<file path="src/rtl/sys_defs.sv">
// Shared core definitions: datapath widths and the recovery sequencer state encoding.
// Exposed here so the debug tracer can decode RECOV_STATE without pulling in the controller.
`ifndef XLEN
`define XLEN 32
`endif
`ifndef ROB
`define ROB 5
`endif

package sys_defs;
   localparam int XLEN_W = `XLEN;
   localparam int ROB_W  = `ROB;

   typedef enum logic [2:0] {
      IDLE       = 3'd0,
      FLUSH      = 3'd1,
      DRAIN      = 3'd2,
      REDIRECT   = 3'd3,
      HALT_DRAIN = 3'd4,
      HALTED     = 3'd5
   } RECOV_STATE;
endpackage

</file>
<file path="src/rtl/recovery_ctrl_sat_counter.sv">
// Saturating up-counter with synchronous clear; count is registered, one cycle from en.
// No handshake: holds at all-ones while en stays high.
module sat_counter #(
   parameter int W = 16
) (
   input  logic         clock,
   input  logic         reset,
   input  logic         clr,
   input  logic         en,
   output logic [W-1:0] cnt
);

   always_ff @(posedge clock or negedge reset) begin
      if (!reset) begin
         cnt <= '0;
      end else if (clr) begin
         cnt <= '0;
      end else if (en && (cnt != {W{1'b1}})) begin
         cnt <= cnt + W'(1);
      end
   end

endmodule

</file>
<file path="src/rtl/recovery_ctrl.sv">
// Recovery/halt sequencer: squash at T+1, fetch redirect at T+2+D (D = drain cycles >= 1).
// Requests outside IDLE are stale and dropped; dispatch is stalled for the whole sequence.
`ifndef XLEN
`define XLEN 32
`endif
`ifndef ROB
`define ROB 5
`endif

module recovery_ctrl
   import sys_defs::*;
#(
   parameter int DRAIN_TIMEOUT = 256,
   parameter int CNT_W         = 16
) (
   input  logic              clock,
   input  logic              reset,
   input  logic              recover_req,
   input  logic [`XLEN-1:0]  recover_pc,
   input  logic [`ROB-1:0]   recover_fl_head,
   input  logic              halt_req,
   input  logic              sq_busy,
   input  logic              mem_pending,
   output logic              squash,
   output logic              maptable_restore,
   output logic              fl_restore,
   output logic [`ROB-1:0]   fl_head_out,
   output logic              fetch_redirect,
   output logic [`XLEN-1:0]  redirect_pc,
   output logic              dispatch_stall,
   output logic              halted,
   output logic              busy,
   output logic              drain_err,
   output logic [CNT_W-1:0]  recover_cnt
);

   localparam int TW = (DRAIN_TIMEOUT > 1) ? $clog2(DRAIN_TIMEOUT) : 1;
   localparam logic [TW-1:0] TLAST = TW'(DRAIN_TIMEOUT - 1);

   RECOV_STATE    state;
   logic [TW-1:0] drain_tmr;
   logic          accept;
   logic          drained;

   assign accept  = (state == IDLE) && !halt_req && recover_req;
   assign drained = !sq_busy && !mem_pending;

   sat_counter #(.W(CNT_W)) u_recover_cnt (
      .clock (clock),
      .reset (reset),
      .clr   (1'b0),
      .en    (accept),
      .cnt   (recover_cnt)
   );

   // Cleared while in FLUSH so the first DRAIN cycle sees zero.
   sat_counter #(.W(TW)) u_drain_tmr (
      .clock (clock),
      .reset (reset),
      .clr   (state == FLUSH),
      .en    (state == DRAIN),
      .cnt   (drain_tmr)
   );

   always_ff @(posedge clock or negedge reset) begin
      if (!reset) begin
         state            <= IDLE;
         squash           <= 1'b0;
         maptable_restore <= 1'b0;
         fl_restore       <= 1'b0;
         fl_head_out      <= '0;
         fetch_redirect   <= 1'b0;
         redirect_pc      <= '0;
         dispatch_stall   <= 1'b0;
         halted           <= 1'b0;
         busy             <= 1'b0;
         drain_err        <= 1'b0;
      end else begin
         squash           <= 1'b0;
         maptable_restore <= 1'b0;
         fl_restore       <= 1'b0;
         fetch_redirect   <= 1'b0;
         case (state)
            IDLE: begin
               if (halt_req) begin
                  state          <= HALT_DRAIN;
                  dispatch_stall <= 1'b1;
                  busy           <= 1'b1;
               end else if (recover_req) begin
                  state            <= FLUSH;
                  redirect_pc      <= recover_pc;
                  fl_head_out      <= recover_fl_head;
                  squash           <= 1'b1;
                  maptable_restore <= 1'b1;
                  fl_restore       <= 1'b1;
                  dispatch_stall   <= 1'b1;
                  busy             <= 1'b1;
               end
            end
            FLUSH: begin
               state <= DRAIN;
            end
            DRAIN: begin
               // A clean drain wins over the timeout on the final cycle.
               if (drained) begin
                  state          <= REDIRECT;
                  fetch_redirect <= 1'b1;
               end else if (drain_tmr == TLAST) begin
                  state          <= REDIRECT;
                  fetch_redirect <= 1'b1;
                  drain_err      <= 1'b1;
               end
            end
            REDIRECT: begin
               state          <= IDLE;
               dispatch_stall <= 1'b0;
               busy           <= 1'b0;
            end
            HALT_DRAIN: begin
               if (!sq_busy) begin
                  state  <= HALTED;
                  halted <= 1'b1;
               end
            end
            HALTED: begin
               state <= HALTED;
            end
            default: begin
               state <= IDLE;
            end
         endcase
      end
   end

endmodule
</file>
<file path="config.mk">
export PLATFORM = asap7
export DESIGN_NAME = recovery_ctrl
export DESIGN_NICKNAME = d
export VERILOG_FILES = /design/src/rtl/sys_defs.sv /design/src/rtl/recovery_ctrl_sat_counter.sv /design/src/rtl/recovery_ctrl.sv
export SDC_FILE = /design/constraint.sdc
export NUM_CORES = 1
export LEC_CHECK = 0
export BUFFER_PORTS_ARGS = -buffer_cell BUFx2_ASAP7_75t_R
export CORE_MARGIN = 1
export CORE_UTILIZATION = 43
export CORNER = TC
export CTS_CLUSTER_DIAMETER = 5
export DETAILED_ROUTE_END_ITERATION = 10
export GPL_ROUTABILITY_DRIVEN = 0
export PLACE_DENSITY = 0.69
export SYNTH_ARGS = -nofsm -noshare
export SYNTH_HDL_FRONTEND = slang
export SYNTH_SLANG_ARGS = --single-unit
export TNS_END_PERCENT = 30
</file>
<file path="constraint.sdc">
# times in ps, capacitances in fF
create_clock -name clock -period 475 [get_ports clock]
set_clock_uncertainty 10 [all_clocks]
set_input_delay 71.25 -clock clock [delete_from_list [all_inputs] [get_ports clock]]
set_output_delay 71.25 -clock clock [all_outputs]
set_load 5 [all_outputs]
</file>
==> impl_metrics.yaml, run 1 <==
run_status:
  outcome: "finished clean"
worst_hold_path:
  hold_path_class: "primary input to flip-flop"
  hold_depth: 3
  hold_path_startpoint: "sq_busy"
  hold_end: "halted$_DFFE_PN0P_"
timing:
  timing.fmax_mhz: 2720
  tightestPinTransition_ps: 229
  finalCriticalPeriod_ps: 368
  hold_viol: 0
  finalCritPeriodShare: 0.775
  finalSetupTns_ps: 0
  worst_slew_margin_rel: 0.283
  rsz0062_at_grt: "false"
  drv_slew: 0
  setup_viol: 0
synthesis:
  synth.cell_area_sq_um: 45.7
  async_reset_ff_frac: 1.00
  synth.most_common_cell: "DFFASRHQNx1"
  synth_cell_types: 22
  yosysSeqAreaShare: 0.573
  synthFlopType: "DFFASRHQNx1"
  yosys-top-cells-area: "DFFASRHQNx1 (57%), AND2x2 (8.4%), AO21x1 (8.2%), INVx1 (6.2%), XNOR2x2 (3.2%)"
  syn_inst: 307
  ys_ff_latch: 69
  ys_warn_count: 1
  synth_top_area_frac: 0.573
  avgSynthCellArea_sq_um: 0.149
  netlist_top_cells_count: "DFFASRHQNx1 (69), INVx1 (65), AND2x2 (44), AO21x1 (43), BUFx2 (12)"
  yosys.area.top_type: "DFFASRHQNx1"
worst_setup_path:
  critical_path_class: "flip-flop to flip-flop"
  critical-path-top-delay-family: "simple AND/OR/NAND/NOR gates"
  cpMaxStageDelayCell: "DFFASRHQNx1"
  r2r-start: "state[2]$_DFFE_PN0P_"
  critPathArrivalTime_ps: 404
  ff2ff_path_depth: 6
  crit_chain: "NAND2x1, OR4x1, INVx1, BUFx3, AND2x2, AO21x1"
  cp-end-kind: "flip-flop"
  critPathMaxFanout: 39
  start_kind: "flip-flop"
  cpPeakStageDelay_ps: 85
  rr_endpoint: "redirect_pc[26]$_DFFE_PN0P_"
  r2r_slack_ps: 107
  crit_required_ps: 510
  cp_num_buf_inv: 2
cts:
  cts_sinks: 69
  clk_latency_ps: 64
  cts_buffers: 9
  clockBufferDepth: 2
  cts.clk_slew.worst_paths_ps: 33
  cts_root_buf: "BUFx2"
  ctsResizeCount: 0
  cts_max_level: 3
  cts_tree: "built"
  postCtsSetupBuffers: 0
  holdBufCountCts: 0
detailed_routing:
  vias: 3172
  routed_wl_um: 891
  wl_m2_um: 343
  antenna_left: 0
  drc: 0
  viasPerCell: 5.67
  wl_m3_um: 393
  route.m4.wl_um: 104
  dr.pass1.iters: 4
  drtIter0Drc: 81
  top_layer_used: "M5"
  avgRoutedWirePerCell_um: 1.59
global_route:
  grt_max_degree: 70
  grtUsageTotal: 0.0734
  grt_pass1_vias: 3064
  gr-total-overflow: 0
  grt_pass1_wl_um: 1430
layout:
  n_antenna_cell: 0
  fill_cells: 592
  syn_to_final_growth_pct: 29.9
  drive_gt1_frac: 0.398
  fin_nets: 523
  layout.cells.non_filler: 559
  postLayoutCoreUtil: 0.579
floorplan:
  num_rows: 37
  pin_count: 104
  core-area_sq_um: 102
  die_area_sq_um: 151
  die_x_um: 12.3
  start_util: 0.445
  die_y_um: 12.3
power:
  powerDensity_nw_per_um2: 11500
  peakVddDrop_uv: 3760
  finalPower_w: 0.000680
  power.leakage_nw: 41.4
place:
  dp.cells: 543
  hpwl_um: 651
  numPortBuffers: 103
job:
  drv_cap: 0
==> layer usage <==
metal,global-route usage,up-vias
M1,-,1231
M2,0.165,1685
M3,0.132,193
M4,0.0386,63
M5,0.0300,0
M6,0,0
M7,0,-
==> logic make-up (layout without fill, tap and decap cells) <==
family,Yosys count,after routing,share of synthesized area
other cells,1,69,0.000958
xor+xnor,12,12,0.0425
compound gates,63,63,0.133
flops,69,69,0.573
simple gates,85,85,0.169
buf+inv,77,187,0.0814
==> metrics by stage <==
step           worst slack (ps)  hold WS, ps  area [sq um]
6_report                    107         21.3          59.3
3_5_place_dp                112         47.7          57.7
3_3_place_gp                114         46.6          57.7
2_1_floorplan               140         40.1          48.6
4_1_cts                     106         18.4          59.3
5_1_grt                    92.6         15.1          59.3
==> registers in the layout, indices dropped and copies added (netlist names) <==
register / cells
fetch_redirect: 1
halted: 1
fl_head_out: 5
fl_restore: 1
drain_err: 1
u_drain_tmr.cnt: 8
busy: 1
redirect_pc: 32
u_recover_cnt.cnt: 16
state: 3
==> how the worst max path moves through the flow <==
stage,startpoint,cells after the start,end,slack [ps]
after floorplan,u_recover_cnt.cnt[1]$_DFFE_PN0P_,5,u_recover_cnt.cnt[15]$_DFFE_PN0P_,140
after global placement,recover_req,7,redirect_pc[22]$_DFFE_PN0P_,114
after detailed placement,recover_req,7,redirect_pc[15]$_DFFE_PN0P_,112
after CTS,state[2]$_DFFE_PN0P_,6,redirect_pc[15]$_DFFE_PN0P_,106
after global routing,state[2]$_DFFE_PN0P_,6,redirect_pc[26]$_DFFE_PN0P_,93
final,state[2]$_DFFE_PN0P_,6,redirect_pc[26]$_DFFE_PN0P_,107
==> layout make-up <==
cell class                      count  area [sq um]  area share
Clock buffer                       14          1.46      0.0246
Clock inverter                      2         0.160     0.00270
Inverter                           65          2.84      0.0479
Multi-Input combinational cell    160          15.7       0.265
Sequential cell                    69          26.2       0.441
Tap cell                           74          2.16      0.0364
Tie cell                           69          3.02      0.0509
Timing Repair Buffer              106          7.77       0.131
==> placed cells by master (no fill, tap or decap), types with 4 or more instances in the layout <==
cell type and n:
INVx1 65, OAI21x1 9, AND2x2 44, OR4x1 9
AO21x1 43, OA21x2 7, AND3x1 4, BUFx2 113
NOR2x1 5, XNOR2x2 9, TIEHIx1 69, DFFASRHQNx1 69
OR3x1 9, NAND2x1 5, OR2x2 4
==> power by group <==
group / total, W / switching, W / internal [W]
Sequential: 0.000255 / 0.0000271 / 0.000227
Combinational: 0.000313 / 0.000193 / 0.000120
Clock: 0.000113 / 0.0000600 / 0.0000526
==> worst reg2reg max path, delay by kind of cell, from the launching register on <==
kind,cells,stage delay [ps]
AND/OR/NAND/NOR,3,144
AO/OA/AOI/OAI,1,17
buffers and inverters,2,95
flip-flops,1,85
Power figures use the tool's default switching activity.
==> run 2: changes to the inputs <==
- clock period: 475 -> 380 ps (I/O delays scaled with it)
==> run 2 against run 1 <==
  * Highest routed layer unchanged
  * Hold slack lost 12 ps
  * Non-clock buffer count grew 3
  * Largest cell class unchanged
  * Final area rose by 0.71%
  * Sequential share of layout area down 0.31 points
  * Critical path depth fell by 1
  * Setup slack lost 78 ps
  * Register-to-register slack lost 78 ps
  * Clock-buffer cell count did not move
  * Die area stayed put
  * Wire length grew 0.34%
  * Via count up 2.9%
  * Flip-flop and latch count is the same
==> impl_metrics.yaml, run 2 (synthesized netlist as in run 1, its figures left out) <==
run_status:
  outcome: "finished clean"
timing:
  finalCritPeriodShare: 0.924
  setup_viol: 0
  timing.fmax_mhz: 2850
  tightestPinTransition_ps: 141
  worst_slew_margin_rel: 0.560
  drv_slew: 0
  finalCriticalPeriod_ps: 351
  rsz0062_at_grt: "false"
  hold_viol: 0
  holdWs_ps: 9.78
  finalSetupTns_ps: 0
cts:
  postCtsSetupBuffers: 0
  clk_latency_ps: 63
  ctsResizeCount: 0
  cts_buffers: 9
  cts_root_buf: "BUFx2"
  cts.clk_slew.worst_paths_ps: 34
  cts_max_level: 3
  cts_tree: "built"
  cts_sinks: 69
  clockBufferDepth: 2
floorplan:
  num_rows: 37
  die_x_um: 12.3
  start_util: 0.445
  die_y_um: 12.3
  core-area_sq_um: 102
  pin_count: 104
  die_area_sq_um: 151
layout:
  layout.cells.non_filler: 561
  largest_reg_flops: 32
  final_common_cell: "BUFx2"
  syn_to_final_growth_pct: 30.8
  largestRegisters: "redirect_pc: 32 flops, u_recover_cnt.cnt: 16 flops, u_drain_tmr.cnt: 8 flops"
  fill_cells: 565
  n_antenna_cell: 0
  drive_gt1_frac: 0.400
  postLayoutCoreUtil: 0.583
  mostFrequentLayoutCells: "BUFx2 (114), DFFASRHQNx1 (69), TIEHIx1 (69), INVx1 (65), AND2x2 (44)"
  max_flop_register: "redirect_pc"
  fin_nets: 526
worst_hold_path:
  hold_path_class: "primary input to flip-flop"
place:
  numPortBuffers: 103
  hpwl_um: 669
  dp.cells: 544
power:
  powerDensity_nw_per_um2: 14500
  peakVddDrop_uv: 5480
  clock_power_share: 0.175
  power.leakage_nw: 42.2
  p_seq_frac: 0.369
  internal_power_w: 0.000515
  switchingPower_w: 0.000349
  switching_share: 0.404
  p_comb_frac: 0.456
worst_setup_path:
  cp-end-kind: "flip-flop"
  start_kind: "flip-flop"
  cp_num_buf_inv: 0
  critical_path_class: "flip-flop to flip-flop"
  cpPeakStageDelay_ps: 76
  critical-path-top-delay-family: "simple AND/OR/NAND/NOR gates"
  critPathMaxFanout: 5
  critPathArrivalTime_ps: 384
  cpMaxStageDelayCell: "DFFASRHQNx1"
  cpMostUsedCell: "OR4x2"
  crit_chain: "OR4x1, OR5x1, OR4x2, OR4x2, OAI21x1"
  crit_required_ps: 413
global_route:
  gr-total-overflow: 0
  grt_max_degree: 41
  grt_pass1_wl_um: 1430
  grtUsageTotal: 0.0744
  grt_pass1_vias: 3075
detailed_routing:
  antenna_left: 0
  drc: 0
  dr.pass1.iters: 2
  viasPerCell: 5.82
  vias: 3263
  routed_wl_um: 894
  avgRoutedWirePerCell_um: 1.59
  drtIter0Drc: 54
job:
  drv_cap: 0
[run 2: changes by cell type in the layout (fill, tap and decap cells not counted)]
cell,before,now
BUFx10,1,5
BUFx2,113,114
BUFx6f,0,1
BUFx8,3,0
INVx4,1,0
[run 2: metrics by stage]
stage	power (W)	cell area, sq um	worst slack [ps]
after global routing	0.000897	59.7	20.6
after global placement	0.000717	57.8	37.1
after detailed placement	0.000720	57.8	31.2
after floorplan	0.000614	48.6	44.7
final	0.000864	59.7	29.0
after CTS	0.000870	59.6	29.3
[run 2: layout make-up]
class | count | area (sq um) | area share
clock buffers | 14 | 1.68 | 0.0281
inverters | 65 | 2.84 | 0.0476
flip-flops and latches | 69 | 26.2 | 0.438
well taps | 74 | 2.16 | 0.0361
clock inverters | 1 | 0.0729 | 0.00122
tie cells | 69 | 3.02 | 0.0505
repair buffers | 109 | 8.06 | 0.135
multi-input cells | 160 | 15.7 | 0.263
[run 2: worst paths after layout]
kind | start | to | slack [ps] | depth (start not counted)
max reg2reg | u_recover_cnt.cnt[1]$_DFFE_PN0P_ | u_recover_cnt.cnt[15]$_DFFE_PN0P_ | 29 | 5
min reg2reg | halted$_DFFE_PN0P_ | halted$_DFFE_PN0P_ | 45 | 1
max | u_recover_cnt.cnt[1]$_DFFE_PN0P_ | u_recover_cnt.cnt[15]$_DFFE_PN0P_ | 29 | 5
min | mem_pending | fetch_redirect$_DFF_PN0_ | 10 | 3
min in group asynchronous | reset | redirect_pc[5]$_DFFE_PN0P_ | 14 | 2
max in group asynchronous | reset | redirect_pc[24]$_DFFE_PN0P_ | 243 | 3
[run 2: tightest hold or removal path, cell delays in order]
cell and delay (ps):
BUFx2 13, NOR2x1 9, OA21x2 23
[run 2: per-layer routing]
metal  part of all wire  track usage  routed length (um)  vias up
M6                    0            0                   0        0
M7                    0            0                   0        -
M4                 0.11       0.0266                  99       69
M3                 0.44        0.134                 393      204
M2                 0.39        0.172                 345     1753
M1                    -            -                   -     1237
M5                0.062       0.0368                  55        0
[run 2: timing repair]
action	in CTS	in global routing
hold buffers	0	2
setup endpoints to repair	0	0
hold endpoints to repair	0	9
[run 2: power groups by stage]
stage / Clock [W] / Sequential [W] / Combinational (W)
finish: 0.000151 / 0.000319 / 0.000394
global route: 0.000162 / 0.000323 / 0.000412
CTS: 0.000155 / 0.000319 / 0.000397
detailed placement: 0 / 0.000325 / 0.000395
global placement: 0 / 0.000323 / 0.000393
floorplan: 0 / 0.000321 / 0.000293
==> run 3: changes to the inputs <==
- clock period: 380 -> 330 ps (I/O delays scaled with it)
==> run 3 against run 2 <==
  * Sequential power increased by 13%
  * Utilization increased by 1.7 points
  * Final area increased by 3.0%
  * Maximum frequency increased by 9.0%
  * First-iteration DRC count increased by 80%
  * Die area unchanged
  * Sequential share of layout area decreased by 1.3 points
  * Combinational power increased by 22%
  * Clock-buffer cell count decreased by 1
  * Via count increased by 1.6%
  * Global-route usage about the same
  * Critical path depth unchanged
==> impl_metrics.yaml, run 3 (synthesized netlist as in run 1, its figures left out) <==
layout:
  max_flop_register: "redirect_pc"
  final_common_cell: "BUFx2"
  layout.cells.non_filler: 585
  drive_gt1_frac: 0.429
  largest_reg_flops: 32
  fin_nets: 549
  syn_to_final_growth_pct: 34.7
  mostFrequentLayoutCells: "BUFx2 (128), DFFASRHQNx1 (69), TIEHIx1 (69), INVx1 (65), AND2x2 (44)"
  n_antenna_cell: 0
  largestRegisters: "redirect_pc: 32 flops, u_recover_cnt.cnt: 16 flops, u_drain_tmr.cnt: 8 flops"
floorplan:
  die_area_sq_um: 151
  pin_count: 104
  start_util: 0.445
  num_rows: 37
  core-area_sq_um: 102
  die_x_um: 12.3
  die_y_um: 12.3
global_route:
  grt_pass1_wl_um: 1450
  grt_max_degree: 43
  grtUsageTotal: 0.0744
  grt_pass1_vias: 3184
  gr-total-overflow: 0
cts:
  holdBufCountCts: 3
  clk_latency_ps: 64
  clockBufferDepth: 2
  postCtsSetupBuffers: 0
  cts_tree: "built"
  ctsResizeCount: 0
  cts_sinks: 69
  cts.clk_slew.worst_paths_ps: 34
  cts_max_level: 3
  cts_root_buf: "BUFx2"
  cts_buffers: 9
detailed_routing:
  dr.pass1.iters: 4
  drc: 0
  drtIter0Drc: 97
  routed_wl_um: 899
  vias: 3315
  avgRoutedWirePerCell_um: 1.54
  viasPerCell: 5.67
  antenna_left: 0
timing:
  timing.fmax_mhz: 3110
  worst_slew_margin_rel: 0.589
  finalCritPeriodShare: 0.976
  setup_viol: 0
  drv_slew: 0
  hold_viol: 0
  tightestPinTransition_ps: 132
  finalSetupTns_ps: 0
  finalCriticalPeriod_ps: 322
  rsz0062_at_grt: "false"
power:
  power.leakage_nw: 44.3
  powerDensity_nw_per_um2: 16400
  peakVddDrop_uv: 6330
worst_setup_path:
  crit_chain: "OR4x1, OR5x1, OR4x2, OR4x2, OAI21x1"
  critical-path-top-delay-family: "simple AND/OR/NAND/NOR gates"
  critical_path_class: "flip-flop to flip-flop"
  cpMaxStageDelayCell: "DFFASRHQNx1"
  cp_num_buf_inv: 0
  cpMostUsedCell: "OR4x2"
  cpPeakStageDelay_ps: 66
  cp-end-kind: "flip-flop"
  critPathMaxFanout: 5
  critPathArrivalTime_ps: 357
  start_kind: "flip-flop"
  crit_required_ps: 365
run_status:
  outcome: "finished clean"
job:
  drv_cap: 0
worst_hold_path:
  hold_path_class: "primary input to asynchronous set/reset pin"
place:
  hpwl_um: 684
  dp.cells: 553
  numPortBuffers: 103
-- run 3: cell count changes in the layout (fill, tap and decap cells not counted), sizes merged --
cell and change:
BUF +22, INV +2
-- run 3: layer usage --
layer	vias up	track usage	routed length, um
M7	-	0	0
M6	0	0	0
M5	0	0.0393	48
M4	64	0.0282	111
M3	196	0.136	398
M2	1772	0.167	341
M1	1283	-	-
-- run 3: power by group --
part           internal, W  leakage, nW  switching, W  total [W]
combinational     0.000189         30.7      0.000290   0.000479
clock            0.0000823         2.15     0.0000887   0.000171
sequential        0.000327         11.4     0.0000318   0.000359
total             0.000598         44.3      0.000410    0.00101
-- run 3: area by class of cell --
class | instances | area, sq um
clock buffer | 13 | 1.47
clock inverter | 3 | 0.262
fill | 604 | 41.0
inverter | 65 | 2.84
multi-input combinational | 160 | 15.7
sequential | 69 | 26.2
tap | 74 | 2.16
tie | 69 | 3.02
timing repair buffer | 132 | 9.87
-- run 3: through the flow --
stage	util	power [W]	instance area, sq um	hold slack, ps	setup slack (ps)
after floorplan	-	0.000707	48.6	18.3	-5.13
after global placement	0.572	0.000841	58.6	45.9	9.04
after detailed placement	0.572	0.000845	58.6	46.8	8.04
after CTS	0.591	0.00101	60.6	0.443	7.45
after global routing	0.600	0.00105	61.5	0.182	1.17
final	0.600	0.00101	61.5	3.98	7.98
-- run 3: worst paths after layout --
kind | startpoint | to | depth (start not counted) | slack (ps)
min in group clock | recover_pc[2] | redirect_pc[2]$_DFFE_PN0P_ | 3 | 6
max in group asynchronous | reset | fetch_redirect$_DFF_PN0_ | 3 | 207
worst max-delay path | u_recover_cnt.cnt[2]$_DFFE_PN0P_ | u_recover_cnt.cnt[15]$_DFFE_PN0P_ | 5 | 8
worst min-delay path | reset | redirect_pc[6]$_DFFE_PN0P_ | 2 | 4
worst min register to register | halted$_DFFE_PN0P_ | halted$_DFFE_PN0P_ | 1 | 45
worst max register to register | u_recover_cnt.cnt[2]$_DFFE_PN0P_ | u_recover_cnt.cnt[15]$_DFFE_PN0P_ | 5 | 8
-- run 3: worst reg2reg max path, delay by kind of cell, from the launching register on --
| family | cells | stage delay (ps) |
|---|---|---|
| AO/OA/AOI/OAI | 1 | 14 |
| flip-flops | 1 | 66 |
| AND/OR/NAND/NOR | 4 | 213 |
